<file path="src/rtl/store_pkg.sv">
// Shared encodings and payload type for the store narrowing path.
package store_pkg;

  localparam int unsigned DATA_W = 32;
  localparam int unsigned BE_W   = DATA_W / 8;

  typedef enum logic [1:0] {
    SZ_BYTE = 2'b00,
    SZ_HALF = 2'b01,
    SZ_WORD = 2'b10,
    SZ_RSVD = 2'b11
  } size_e;

  typedef enum logic {
    IDLE = 1'b0,
    REQ  = 1'b1
  } state_e;

  typedef struct packed {
    logic [DATA_W-1:0] wdata;
    logic [BE_W-1:0]   be;
  } mem_wr_t;

endpackage

</file>
<file path="src/rtl/store_lane_pack.sv">
// Combinational lane replication, byte-enable generation and alignment check
// for little-endian byte/halfword/word stores.
module store_lane_pack
  import store_pkg::*;
(
  input  logic [1:0]        size,
  input  logic [1:0]        addr,
  input  logic [DATA_W-1:0] data,
  output logic [DATA_W-1:0] wdata,
  output logic [BE_W-1:0]   be,
  output logic              illegal
);

  always_comb begin
    wdata   = '0;
    be      = '0;
    illegal = 1'b0;
    case (size_e'(size))
      SZ_BYTE: begin
        wdata = {4{data[7:0]}};
        be    = 4'(4'b0001 << addr);
      end
      SZ_HALF: begin
        wdata   = {2{data[15:0]}};
        be      = addr[1] ? 4'b1100 : 4'b0011;
        illegal = addr[0];
      end
      SZ_WORD: begin
        wdata   = data;
        be      = 4'b1111;
        illegal = (addr != 2'b00);
      end
      default: begin
        illegal = 1'b1;
      end
    endcase
  end

endmodule

</file>
<file path="src/rtl/store_narrow_unit.sv">
// Accepts one SB/SH/SW request, holds an aligned write on the data-memory port
// until acknowledged, and rejects misaligned or reserved-size stores.
module store_narrow_unit
  import store_pkg::*;
#(
  parameter int unsigned ADDR_W = 32
) (
  input  logic              clk,
  input  logic              rst,
  input  logic              st_valid,
  output logic              st_ready,
  input  logic [1:0]        st_size,
  input  logic [ADDR_W-1:0] st_addr,
  input  logic [DATA_W-1:0] st_data,
  output logic              mem_req,
  input  logic              mem_ack,
  output logic [ADDR_W-1:0] mem_addr,
  output logic [DATA_W-1:0] mem_wdata,
  output logic [BE_W-1:0]   mem_be,
  output logic              st_done,
  output logic              st_err
);

  state_e            state_q, state_d;
  mem_wr_t           pack_c;
  logic              illegal_c;
  logic              ready_d, req_d, done_d, err_d;
  logic [ADDR_W-1:0] addr_d;
  logic [DATA_W-1:0] wdata_d;
  logic [BE_W-1:0]   be_d;

  store_lane_pack u_pack (
    .size    (st_size),
    .addr    (st_addr[1:0]),
    .data    (st_data),
    .wdata   (pack_c.wdata),
    .be      (pack_c.be),
    .illegal (illegal_c)
  );

  // State register and registered outputs
  always_ff @(posedge clk) begin
    if (rst) begin
      state_q   <= IDLE;
      st_ready  <= 1'b1;
      mem_req   <= 1'b0;
      mem_addr  <= '0;
      mem_wdata <= '0;
      mem_be    <= '0;
      st_done   <= 1'b0;
      st_err    <= 1'b0;
    end else begin
      state_q   <= state_d;
      st_ready  <= ready_d;
      mem_req   <= req_d;
      mem_addr  <= addr_d;
      mem_wdata <= wdata_d;
      mem_be    <= be_d;
      st_done   <= done_d;
      st_err    <= err_d;
    end
  end

  // Next state and next output values; memory fields hold unless a legal accept
  always_comb begin
    state_d = state_q;
    ready_d = st_ready;
    req_d   = mem_req;
    addr_d  = mem_addr;
    wdata_d = mem_wdata;
    be_d    = mem_be;
    done_d  = 1'b0;
    err_d   = 1'b0;
    case (state_q)
      IDLE: begin
        ready_d = 1'b1;
        req_d   = 1'b0;
        if (st_valid && st_ready) begin
          if (illegal_c) begin
            err_d = 1'b1;
          end else begin
            state_d = REQ;
            ready_d = 1'b0;
            req_d   = 1'b1;
            addr_d  = {st_addr[ADDR_W-1:2], 2'b00};
            wdata_d = pack_c.wdata;
            be_d    = pack_c.be;
          end
        end
      end
      REQ: begin
        ready_d = 1'b0;
        req_d   = 1'b1;
        if (mem_ack) begin
          state_d = IDLE;
          ready_d = 1'b1;
          req_d   = 1'b0;
          done_d  = 1'b1;
        end
      end
      default: begin
        state_d = IDLE;
        ready_d = 1'b1;
        req_d   = 1'b0;
      end
    endcase
  end

endmodule

</file>
<file path="config.mk">
export PLATFORM = asap7
export DESIGN_NAME = store_narrow_unit
export DESIGN_NICKNAME = d
export VERILOG_FILES = /design/src/rtl/store_pkg.sv /design/src/rtl/store_lane_pack.sv /design/src/rtl/store_narrow_unit.sv
export SDC_FILE = /design/constraint.sdc
export NUM_CORES = 1
export LEC_CHECK = 0
export BUFFER_PORTS_ARGS = -buffer_cell BUFx2_ASAP7_75t_R
export CORE_ASPECT_RATIO = 0.75
export CORE_UTILIZATION = 45
export CORNER = TC
export DETAILED_ROUTE_END_ITERATION = 16
export GPL_TIMING_DRIVEN = 0
export PLACE_DENSITY = 0.75
export SETUP_SLACK_MARGIN = 50.0
export SYNTH_ARGS = -nofsm -noshare
export SYNTH_HDL_FRONTEND = slang
export SYNTH_SLANG_ARGS = --single-unit
</file>
<file path="constraint.sdc">
# times in ps, capacitances in fF
create_clock -name clk -period 530 [get_ports clk]
set_clock_uncertainty 15 [all_clocks]
set_input_delay 106 -clock clk [delete_from_list [all_inputs] [get_ports clk]]
set_output_delay 106 -clock clk [all_outputs]
set_load 5 [all_outputs]
</file>
# --- Yosys cells after proc, flatten, opt, wreduce, memory -nomap -nowiden ---
# Cells that the tools add are included.
word_totals:
  reg_bits: 70
  input_bits: 70
classes:
  n_eq_ne: 2
  shift: 1
  n_mux: 12
  bitwise_logic: 3
  n_reduce_logical: 6
ops:
  columns: ["cell", "count"]
  rows:
  - ["$pmux W32 S3", 1]
  - ["$pmux W4 S3", 1]
  - ["$mux W1", 6]
  - ["$mux W4", 1]
  - ["$pmux W1 S2", 2]
  - ["$shl A1 B2 Y4 const A", 1]
  - ["$not A1 Y1", 3]
  - ["$pmux W1 S3", 1]
  - ["$reduce_and A3 Y1", 1]
  - ["$reduce_or A3 Y1", 1]
  - ["$eq A2 B1 Y1 const B", 1]
  - ["$eq A2 B2 Y1 const B", 1]
  - ["$logic_not A2 Y1", 1]
  - ["$reduce_bool A2 Y1", 1]
  - ["$reduce_or A2 Y1", 1]
  - ["$logic_and A1 B1 Y1", 1]

# --- Logic depth before layout (Yosys ltp) ---
# Gate-level depths: netlist of run 1.
logic_depth:
  ltp_word: 5
  ltp_mapped: 7

# --- Cells and area by module ---
# Synthesis of run 1 repeated with hierarchy kept, for this count alone.
hier_totals:
  cells_unflattened: 379
  hier_area_um2: 48.318
by_module_without_submodules:
  columns: ["module", "instances", "cells_per_inst", "area_each_um2", "seq_area_each_um2"]
  rows:
  - ["store_narrow_unit", 1, 307, 40.110, 20.412]
  - ["store_lane_pack", 1, 72, 8.209, 0.000]

# --- Least setup slack after synthesis of run 1 ---
# Ideal clock, no wire load.
synth_path:
  path_type: "input-to-reg"
  from: "in st_size[1]"
  to: "reg mem_wdata[5]"
  arrival_ps: 274.9
  t_required_ps: 497.9
  slack_ps: 223.0
  cell_stages: 6
  path_cell_list: "BUFx6f AO21x2 AOI211x1 BUFx6f AND3x1 AO21x2"
synth_via:
  elab_chain_cells: 4
  elab_cells_between_ends: 7
synth_rtl:
  columns: ["element", "line", "source"]
  rows:
  - ["start: declaration", "store_narrow_unit.sv:12", "input logic [1:0] st_size,"]
  - ["$eq A2 B2 Y1, or another cell as far along", "store_lane_pack.sv:18", "case (size_e'(size))"]
  - ["$pmux W1 S3", "store_lane_pack.sv:18", null]
  - ["$not A1 Y1 (no line)", null, null]
  - ["$reduce_and A3 Y1 (no line)", null, null]
  - ["end signal: assignment", "store_narrow_unit.sv:57", "mem_wdata <= wdata_d;"]
  - ["end: declaration", "store_narrow_unit.sv:18", "output logic [DATA_W-1:0] mem_wdata,"]
# Several ways; a longest one is shown, not always the timed one.
# A chain may end at the register's enable or synchronous reset.

# --- Worst setup path after layout of run 1 ---
layout_path:
  from: "reg st_ready"
  to: "out st_ready"
layout_lines:
  columns: ["element", "line", "source"]
  rows:
  - ["start: declaration", "store_narrow_unit.sv:11", "output logic st_ready,"]
  - ["start signal: assignment", "store_narrow_unit.sv:54", "st_ready <= ready_d;"]
# No word-level cell between the ends.

==> impl_metrics.py, run 1 <==
metrics = {
    "setup_path": {
        "critPathLaunchType": "register",
        "arrival_ps": 174,
        "cp-end-kind": "primary output",
        "required_ps": 409,
        "path_class": "register to primary output",
        "path_max_fanout": 3,
    },
    "grt": {
        "grt_pass1_wl_um": 1680,
        "grt_pass1_vias": 3592,
        "grt_overflow_total": 0,
        "grt_max_degree": 11,
        "grt_use_total": 0.0936,
    },
    "pwr": {
        "seqPwrFrac": 0.470,
        "power_frac_comb": 0.253,
        "power_frac_clock": 0.277,
        "p_sw_frac": 0.288,
        "power_leakage_nw": 54.4,
        "power_density_nw_per_um2": 6480,
        "power_switching_mw": 0.109,
        "vdd_drop_max_mv": 1.42,
        "internal-power_mw": 0.269,
        "p_total_mw": 0.378,
    },
    "finish": {
        "fin_cells": 558,
        "n_fill_cell": 546,
        "drive_above_1_share": 0.575,
        "nNetsFinal": 563,
        "antenna_cells": 0,
        "syn2layout_area_growth_pct": 29.9,
    },
    "drt": {
        "wire_per_inst_um": 1.96,
        "postRouteAntennaNets": 0,
        "vias": 3657,
        "drc": 0,
        "wl_um": 1090,
        "drt-initial-drc-count": 73,
        "vias_per_cell": 6.55,
        "dr.pass1.iters": 4,
    },
    "sta": {
        "slew_headroom": 0.629,
        "setup_viol": 0,
        "fmax_mhz": 3390,
        "min_period_ps": 295,
        "worst_slew_pin_slew_ps": 119,
        "period_share": 0.557,
        "maxSlewViolCount": 0,
        "rsz0062_at_grt": "false",
        "final_hold_viol_count": 0,
        "fin_setup_tns_ps": 0,
    },
    "floorplan": {
        "dieHeight_um": 10.7,
        "fp.dieW_um": 13.5,
        "std_cell_rows": 31,
        "start_util": 0.466,
        "io_pins": 142,
        "dieArea_um2": 144,
        "coreArea_um2": 96.3,
    },
    "synthesis": {
        "yosysUniqueCellTypes": 22,
        "synth-compound-area-share": 0.273,
        "syn_avg_cell_area_um2": 0.131,
        "synth_area_um2": 44.9,
        "synthSimpleGateAreaFrac": 0.143,
        "ys_ff_latch": 70,
        "syn_inst": 344,
        "synth_xor_area_frac": 0.00357,
        "synth_fa_ha_area_frac": 0,
        "synth_comb_area_leader": "compound AO/OA/AOI/OAI gates",
        "ys_warn_count": 1,
        "yosysSeqAreaShare": 0.455,
    },
    "clock_tree": {
        "cts_resized": 0,
        "clkSlewWorstSetupHoldPaths_ps": 21,
        "clock_path_buffers": 2,
        "cts_tree": "built",
        "cts_setup_buffers": 0,
        "ctsHoldBuffers": 0,
        "cts_root_buffer": "BUFx4",
        "cts_buffers": 9,
        "cts_sinks": 70,
        "htreeDepth": 3,
        "worstSkewPairLatency_ps": 61,
    },
    "place": {
        "dp_hpwl_um": 860,
        "routabilityCongestion": 0.570,
        "port_buffers": 137,
        "dp_cells": 544,
    },
    "worst_hold_path": {
        "hold_path_class": "primary input to register",
    },
    "job": {
        "drv_cap": 0,
    },
    "status": {
        "status": "finished, final reports clean",
    },
}
## routing by layer
layer | track usage | vias to the layer above | wire length, um
M1 | - | 1455 | -
M2 | 0.210 | 1824 | 408
M3 | 0.161 | 288 | 442
M4 | 0.0469 | 90 | 154
M5 | 0.0462 | 0 | 88
M6 | 0 | 0 | 0
M7 | 0 | - | 0
## area by class of cell
type,instances,area (um^2),share of cell area
inverter,74,3.24,0.0555
tie,2,0.0875,0.00150
multi-input combinational,173,18.8,0.323
sequential,70,20.4,0.350
buffer,26,2.38,0.0407
tap,62,1.81,0.0310
clock buffer,14,1.59,0.0273
timing repair buffer,137,9.99,0.171
## worst max-delay path, cell delays in order, from the launching register on
cell      delay [ps]
DFFHQNx1          63
INVx1             19
BUFx2             31
## through the flow
stage | utilization | cell area (um^2) | setup slack, ps | hold WS, ps
floorplan | - | 44.9 | 223 | 56.2
global placement | 0.589 | 56.7 | 180 | 58.4
detailed placement | 0.589 | 56.7 | 179 | 57.9
CTS | 0.606 | 58.3 | 232 | 43.7
global route | 0.606 | 58.3 | 228 | 43.5
finish | 0.606 | 58.3 | 235 | 46.1
## sequential cells by signal, summed over array words and instances, names as in the netlist
signal / flops
mem_addr: 30
mem_be: 4
mem_wdata: 32
st_done: 1
st_err: 1
st_ready: 1
state_q: 1
## Yosys cell counts
master    instances  share of area
OR3x1             1         0.0019
AO222x2           5          0.019
AO21x2            4         0.0091
AND4x1            1         0.0023
AOI211x1          1         0.0039
OA211x2          58           0.15
OA21x2            1         0.0023
NAND2x1          13          0.025
DFFHQNx1         70           0.45
BUFx3             8          0.016
AND3x1           10          0.019
TIELOx1           1        0.00097
NOR2x1           10          0.019
AO221x1          20          0.065
AO21x1            9          0.018
BUFx2            13          0.021
AND2x2            6          0.012
INVx1            74          0.072
AO211x2           1         0.0052
XOR2x2            1         0.0036
BUFx6f            5          0.016
OR2x2            32          0.062
## power groups by stage
stage	sequential (mW)	clock, mW	combinational, mW
after global routing	0.178	0.110	0.0996
after global placement	0.184	0	0.0951
after detailed placement	0.184	0	0.0956
after floorplan	0.184	0	0.0666
final	0.178	0.105	0.0955
after CTS	0.178	0.106	0.0959
## cells in the final DEF, fill, tap and decap left out, drive strengths merged
cell / count
BUF: 177
INV: 74
DFFHQN: 70
OA211: 58
OR2: 32
AO221: 20
NAND2: 13
AO21: 13
NOR2: 10
AND3: 10
AND2: 6
AO222: 5
TIELO: 2
OR3: 1
AO211: 1
AOI211: 1
OA21: 1
AND4: 1
XOR2: 1
## logic make-up after synthesis
family,Yosys count
other,1
AO/OA/AOI/OAI,99
XOR/XNOR,1
AND/OR/NAND/NOR,73
buffers and inverters,100
flip-flops,70
## final timing paths
check	endpoint	depth (start not counted)	slack (ps)	from
min reg2reg	st_done$_SDFF_PP0_	2	59	state_q$_SDFF_PP0_
max	st_ready	2	235	st_ready$_SDFF_PP1_
min	st_done$_SDFF_PP0_	2	46	mem_ack
max reg2reg	mem_wdata[6]$_SDFFE_PP0P_	5	278	state_q$_SDFF_PP0_
No activity file was read; power rests on OpenSTA's default activity.
==> run 2: changes to the inputs <==
==> constraint.sdc (replaced) <==
# times in ps, capacitances in fF
create_clock -name clk -period 310 [get_ports clk]
set_clock_uncertainty 15 [all_clocks]
set_input_delay 62 -clock clk [delete_from_list [all_inputs] [get_ports clk]]
set_output_delay 62 -clock clk [all_outputs]
set_load 5 [all_outputs]
==> impl_metrics.py, run 2 (synthesis gave the netlist of run 1 again) <==
metrics = {
    "finish": {
        "fin_cells": 565,
        "n_fill_cell": 553,
        "register_area_um2": 20.4,
        "largest_register_ffs": 32,
        "nNetsFinal": 568,
        "syn2layout_area_growth_pct": 33.8,
        "reg_top3": "mem_wdata (32), mem_addr (30), mem_be (4)",
        "mostFrequentLayoutCells": "150 x BUFx2, 74 x INVx1, 70 x DFFHQNx1, 58 x OA211x2, 32 x OR2x2",
        "drive_above_1_share": 0.581,
        "antenna_cells": 0,
        "layout_commonest_cell": "BUFx2",
        "multi_input_area_um2": 18.8,
        "top_register": "mem_wdata",
    },
    "pwr": {
        "power_leakage_nw": 57.4,
        "p_total_mw": 0.744,
        "vdd_drop_max_mv": 3.19,
        "power_density_nw_per_um2": 12400,
    },
    "setup_path": {
        "critical_path_depth": 5,
        "path_class": "register to register",
        "timing.rr.end": "mem_be[2]$_SDFFE_PP0P_",
        "r2r_start": "state_q$_SDFF_PP0_",
        "critPathLaunchType": "register",
        "critPathCapture": "mem_be[2]$_SDFFE_PP0P_",
        "required_ps": 345,
        "path_max_fanout": 10,
        "crit_chain": "NAND2x1 > AO211x2 > BUFx3 > BUFx3 > OA211x2",
        "critPathLaunch": "state_q$_SDFF_PP0_",
        "path_delay_family": "compound AO/OA/AOI/OAI gates",
        "cp-end-kind": "register",
        "path_common_cell": "BUFx3",
        "arrival_ps": 289,
        "reg2reg_depth": 5,
        "rrSetupSlack_ps": 56,
        "critPathSlowestCell": "DFFHQNx1",
        "critPathBufInv": 2,
        "slowest_delay_ps": 67,
    },
    "floorplan": {
        "dieArea_um2": 144,
        "coreArea_um2": 96.3,
        "io_pins": 142,
        "start_util": 0.466,
        "std_cell_rows": 31,
        "dieHeight_um": 10.7,
        "fp.dieW_um": 13.5,
    },
    "sta": {
        "fmax_mhz": 3940,
        "fin_setup_tns_ps": 0,
        "worst_slew_pin_slew_ps": 56.9,
        "setup_ws_ps": 56.3,
        "min_period_ps": 254,
        "period_share": 0.818,
        "final_hold_viol_count": 0,
        "maxSlewViolCount": 0,
        "rsz0062_at_grt": "false",
        "setup_viol": 0,
        "slew_headroom": 0.822,
        "hold_ws_ps": 17.1,
    },
    "drt": {
        "wire_per_inst_um": 1.95,
        "vias": 3744,
        "drc": 0,
        "postRouteAntennaNets": 0,
        "vias_per_cell": 6.63,
        "drt-initial-drc-count": 98,
        "wl_um": 1100,
        "dr.pass1.iters": 4,
    },
    "grt": {
        "grt_max_degree": 13,
        "grt_pass1_wl_um": 1680,
        "grt_pass1_vias": 3500,
        "grt_overflow_total": 0,
        "grt_use_total": 0.0938,
    },
    "clock_tree": {
        "clock_path_buffers": 2,
        "worstSkewPairLatency_ps": 62,
        "cts_sinks": 70,
        "clkSlewWorstSetupHoldPaths_ps": 24,
        "cts_tree": "built",
        "cts_buffers": 9,
        "htreeDepth": 3,
        "cts_root_buffer": "BUFx4",
    },
    "worst_hold_path": {
        "hold_path_class": "primary input to register",
    },
    "place": {
        "dp_hpwl_um": 862,
        "pre_cts_ws_ps": 1.06,
        "dp_cells": 544,
        "port_buffers": 137,
        "routabilityCongestion": 0.578,
    },
    "job": {
        "drv_cap": 0,
    },
    "status": {
        "status": "finished, final reports clean",
    },
}
==> run 2: timing repair <==
item	4_1_cts	5_1_grt
hold endpoints to repair	1	0
gates cloned	0	0
endpoints found under the setup margin	1	2
setup buffers	2	2
gates resized for setup	0	1
hold buffers	1	0
pin swaps	1	0
==> run 2: area by class of cell <==
type,instances,area share
Tie cell,2,0.00146
Timing Repair Buffer,142,0.174
Inverter,74,0.0539
Buffer,26,0.0415
Clock inverter,1,0.00121
Sequential cell,70,0.340
Multi-Input combinational cell,173,0.313
Clock buffer,15,0.0444
Tap cell,62,0.0301
==> run 2: through the flow <==
step / cell area [um^2] / util
2_1_floorplan: 45.1 / -
3_3_place_gp: 56.8 / 0.590
3_5_place_dp: 56.8 / 0.590
4_1_cts: 59.9 / 0.622
5_1_grt: 60.1 / 0.624
6_report: 60.1 / 0.624
==> run 2: where the power goes <==
part	leakage [nW]	internal [mW]	switching, mW	total [mW]
sequential	15.7	0.295	0.00802	0.304
combinational	37.9	0.0747	0.0911	0.166
clock	3.88	0.174	0.0998	0.274
==> run 2: layer usage <==
metal / up-vias / GRT usage / wire (um)
M1: 1467 / - / -
M2: 1843 / 0.214 / 406
M3: 348 / 0.156 / 435
M4: 86 / 0.0589 / 193
M5: 0 / 0.0364 / 68
M6: 0 / 0 / 0
M7: - / 0 / 0
==> run 2: worst min-delay path by stage <==
stage / startpoint / endpoint / cells after the start / slack (ps)
final: st_valid / st_err$_SDFF_PP0_ / 3 / 17
after global placement: mem_wdata[4]$_SDFFE_PP0P_ / mem_wdata[4]$_SDFFE_PP0P_ / 2 / 58
after global routing: st_valid / st_err$_SDFF_PP0_ / 3 / 14
after detailed placement: mem_wdata[4]$_SDFFE_PP0P_ / mem_wdata[4]$_SDFFE_PP0P_ / 2 / 58
after CTS: st_valid / st_err$_SDFF_PP0_ / 3 / 15
after floorplan: mem_ack / st_done$_SDFF_PP0_ / 1 / 50
==> run 2: worst register-to-register path, delay by kind of cell, from the launching register on <==
family,cells,stage delay [ps]
compound gates,2,70
flops,1,67
buf+inv,2,62
simple gates,1,27
==> run 3: changes to the inputs <==
--- a/config.mk
+++ b/config.mk
@@ -5,6 +5,7 @@
 export SDC_FILE = /design/constraint.sdc
 export NUM_CORES = 1
 export LEC_CHECK = 0
+export ABC_AREA = 1
 export BUFFER_PORTS_ARGS = -buffer_cell BUFx2_ASAP7_75t_R
 export CORE_ASPECT_RATIO = 0.75
 export CORE_UTILIZATION = 45
==> constraint.sdc (replaced) <==
# times in ps, capacitances in fF
create_clock -name clk -period 220 [get_ports clk]
set_clock_uncertainty 15 [all_clocks]
set_input_delay 44 -clock clk [delete_from_list [all_inputs] [get_ports clk]]
set_output_delay 44 -clock clk [all_outputs]
set_load 5 [all_outputs]
==> impl_metrics.py, run 3 <==
metrics = {
    "status": {
        "status": "complete, but fails checks",
        "violations": "negative setup slack",
    },
    "synthesis": {
        "synthArstFlopShare": 0,
        "yosysMostFrequentCell": "INVx1",
        "yosysSeqAreaShare": 0.345,
        "ys_warn_count": 1,
        "syn_inst": 490,
        "syn_avg_cell_area_um2": 0.121,
        "yosysTopAreaCellShare": 0.345,
        "ys_ff_latch": 70,
        "synth_top_cell_by_area": "DFFHQNx1",
        "synth.top_cells.by_count": "89 x INVx1, 80 x OAI21x1, 76 x NAND2x1",
        "synth_area_um2": 59.1,
        "yosysUniqueCellTypes": 21,
        "synth_area_leaders": "DFFHQNx1 35%, OAI21x1 16%, AOI21x1 12%",
        "ys.flop_type": "DFFHQNx1",
    },
    "sta": {
        "worst_slew_pin_slew_ps": 83.2,
        "setup_ws_ps": -19.7,
        "min_period_ps": 240,
        "period_share": 1.09,
        "maxSlewViolCount": 0,
        "rsz0062_at_grt": "true",
        "setup_viol": 67,
        "slew_headroom": 0.740,
        "final_hold_viol_count": 0,
        "fin_setup_tns_ps": -975,
        "fmax_mhz": 4170,
    },
    "finish": {
        "utilization": 0.746,
        "reg_top3": "mem_wdata (32), mem_addr (30), mem_be (4)",
        "top_register": "mem_wdata",
        "antenna_cells": 0,
        "largest_register_ffs": 32,
        "n_fill_cell": 625,
        "drive_above_1_share": 0.528,
        "layout_commonest_cell": "BUFx3",
        "mostFrequentLayoutCells": "129 x BUFx3, 125 x BUFx2, 80 x OAI21x1, 70 x DFFHQNx1, 59 x AOI21x1",
        "nNetsFinal": 863,
        "syn2layout_area_growth_pct": 61.6,
    },
    "clock_tree": {
        "clock_path_buffers": 2,
        "cts_tree": "built",
        "worstSkewPairLatency_ps": 64,
        "cts_sinks": 70,
        "clkSlewWorstSetupHoldPaths_ps": 25,
        "cts_buffers": 9,
        "htreeDepth": 3,
        "cts_root_buffer": "BUFx4",
    },
    "setup_path": {
        "crit_chain": "NAND2x1 > NOR2x1 > INVx2 > BUFx6f > BUFx12f > BUFx12f > OAI21x1 > AOI21x1",
        "arrival_ps": 275,
        "rrSetupSlack_ps": -20,
        "r2r_start": "state_q$_SDFF_PP0_",
        "path_class": "register to register",
        "critPathBufInv": 4,
        "path_delay_family": "buffers and inverters",
        "critPathLaunchType": "register",
        "path_max_fanout": 5,
        "timing.rr.end": "mem_wdata[2]$_SDFFE_PP0P_",
        "slowest_delay_ps": 59,
        "cp-end-kind": "register",
        "required_ps": 255,
        "path_common_cell": "BUFx12f",
        "critPathSlowestCell": "DFFHQNx1",
        "reg2reg_depth": 8,
    },
    "pwr": {
        "p_sw_frac": 0.313,
        "p_total_mw": 1.14,
        "vdd_drop_max_mv": 5.13,
        "seqPwrFrac": 0.361,
        "internal-power_mw": 0.781,
        "power_frac_comb": 0.338,
        "power_switching_mw": 0.356,
        "power_leakage_nw": 107,
        "power_frac_clock": 0.301,
        "power_density_nw_per_um2": 11900,
    },
    "grt": {
        "grt_pass1_vias": 5076,
        "grt_overflow_total": 0,
        "grt_pass1_wl_um": 2410,
        "grt_use_total": 0.106,
        "grt_max_degree": 13,
    },
    "worst_hold_path": {
        "hold_path_class": "primary input to register",
        "worstHoldPathCells": 4,
        "hold_start": "st_addr[27]",
        "hold_path_end": "mem_addr[27]$_SDFFE_PP0P_",
    },
    "floorplan": {
        "coreArea_um2": 128,
        "io_pins": 142,
        "dieHeight_um": 11.9,
        "fp.dieW_um": 15.2,
        "dieArea_um2": 182,
        "std_cell_rows": 36,
        "start_util": 0.462,
    },
    "drt": {
        "wl_um": 1580,
        "dr.pass1.iters": 4,
        "drc": 0,
        "drt-initial-drc-count": 102,
        "postRouteAntennaNets": 0,
        "vias": 5176,
        "wire_per_inst_um": 1.81,
        "vias_per_cell": 5.95,
    },
    "place": {
        "routabilityCongestion": 0.563,
        "port_buffers": 137,
        "dp_hpwl_um": 1060,
        "pre_cts_ws_ps": -53.2,
    },
    "job": {
        "drv_cap": 0,
    },
}
-- run 3: layout make-up --
type	instances	area (um^2)	share of cell area
clock buffer	14	2.19	0.0229
tie	2	0.0875	0.000916
inverter	92	4.65	0.0487
tap	72	2.10	0.0220
timing repair buffer	290	27.8	0.291
buffer	35	4.71	0.0493
clock inverter	2	0.175	0.00183
multi-input combinational	293	33.4	0.349
sequential	70	20.4	0.214
-- run 3: worst reg2reg max path, stage delays in order (launching register included) --
cell      delay (ps)
DFFHQNx1          59
NAND2x1           20
NOR2x1            18
INVx2             21
BUFx6f            24
BUFx12f           20
BUFx12f           23
OAI21x1           13
AOI21x1           12
-- run 3: cells by family (layout without fill, tap and decap cells) --
logic type	after synthesis	after routing	synth area share
xor+xnor	1	1	0.00271
simple gates	136	137	0.234
flops	70	70	0.345
compound gates	155	155	0.300
other cells	1	2	0.000740
buf+inv	127	433	0.117
-- run 3: how the worst max path moves through the flow --
| stage | cells after the start | slack, ps | to | from |
|---|---|---|---|---|
| floorplan | 8 | -9 | mem_addr[22]$_SDFFE_PP0P_ | state_q$_SDFF_PP0_ |
| global placement | 7 | -52 | mem_wdata[26]$_SDFFE_PP0P_ | st_size[1] |
| detailed placement | 7 | -53 | mem_wdata[26]$_SDFFE_PP0P_ | st_size[1] |
| CTS | 3 | -18 | mem_req | state_q$_SDFF_PP0_ |
| global route | 8 | -27 | mem_wdata[1]$_SDFFE_PP0P_ | state_q$_SDFF_PP0_ |
| finish | 8 | -20 | mem_wdata[2]$_SDFFE_PP0P_ | state_q$_SDFF_PP0_ |
-- run 3: what timing repair did --
item | 4_1_cts | 5_1_grt
endpoints found under the setup margin | 139 | 139
hold endpoints to repair | 33 | 6
pin swaps | 32 | 10
hold buffers | 36 | 6
setup buffers | 72 | 30
gates cloned | 5 | 5
resized for setup | 233 | 24
-- run 3: routing by layer --
metal  GRT usage  up-vias  wire length (um)
M1             -     2131                 -
M2         0.230     2676               583
M3         0.197      287               722
M4        0.0486       82               178
M5        0.0444        0                90
M6             0        0                 0
M7             0        -                 0
-- run 3: through the flow --
stage                     hold WS, ps  std cells  area [um^2]
after floorplan                  32.3        491         60.1
after global placement           47.7        700         72.2
after detailed placement         48.6        700         72.2
after CTS                     0.00315        829         90.8
after global routing            0.104        870         95.5
final                            2.78        870         95.5
-- run 3: power groups by stage --
stage	registers (mW)	logic, mW	clock network, mW
floorplan	0.424	0.198	0
detailed placement	0.425	0.263	0
global route	0.411	0.398	0.358
CTS	0.410	0.355	0.347
finish	0.410	0.384	0.342
global placement	0.425	0.261	0
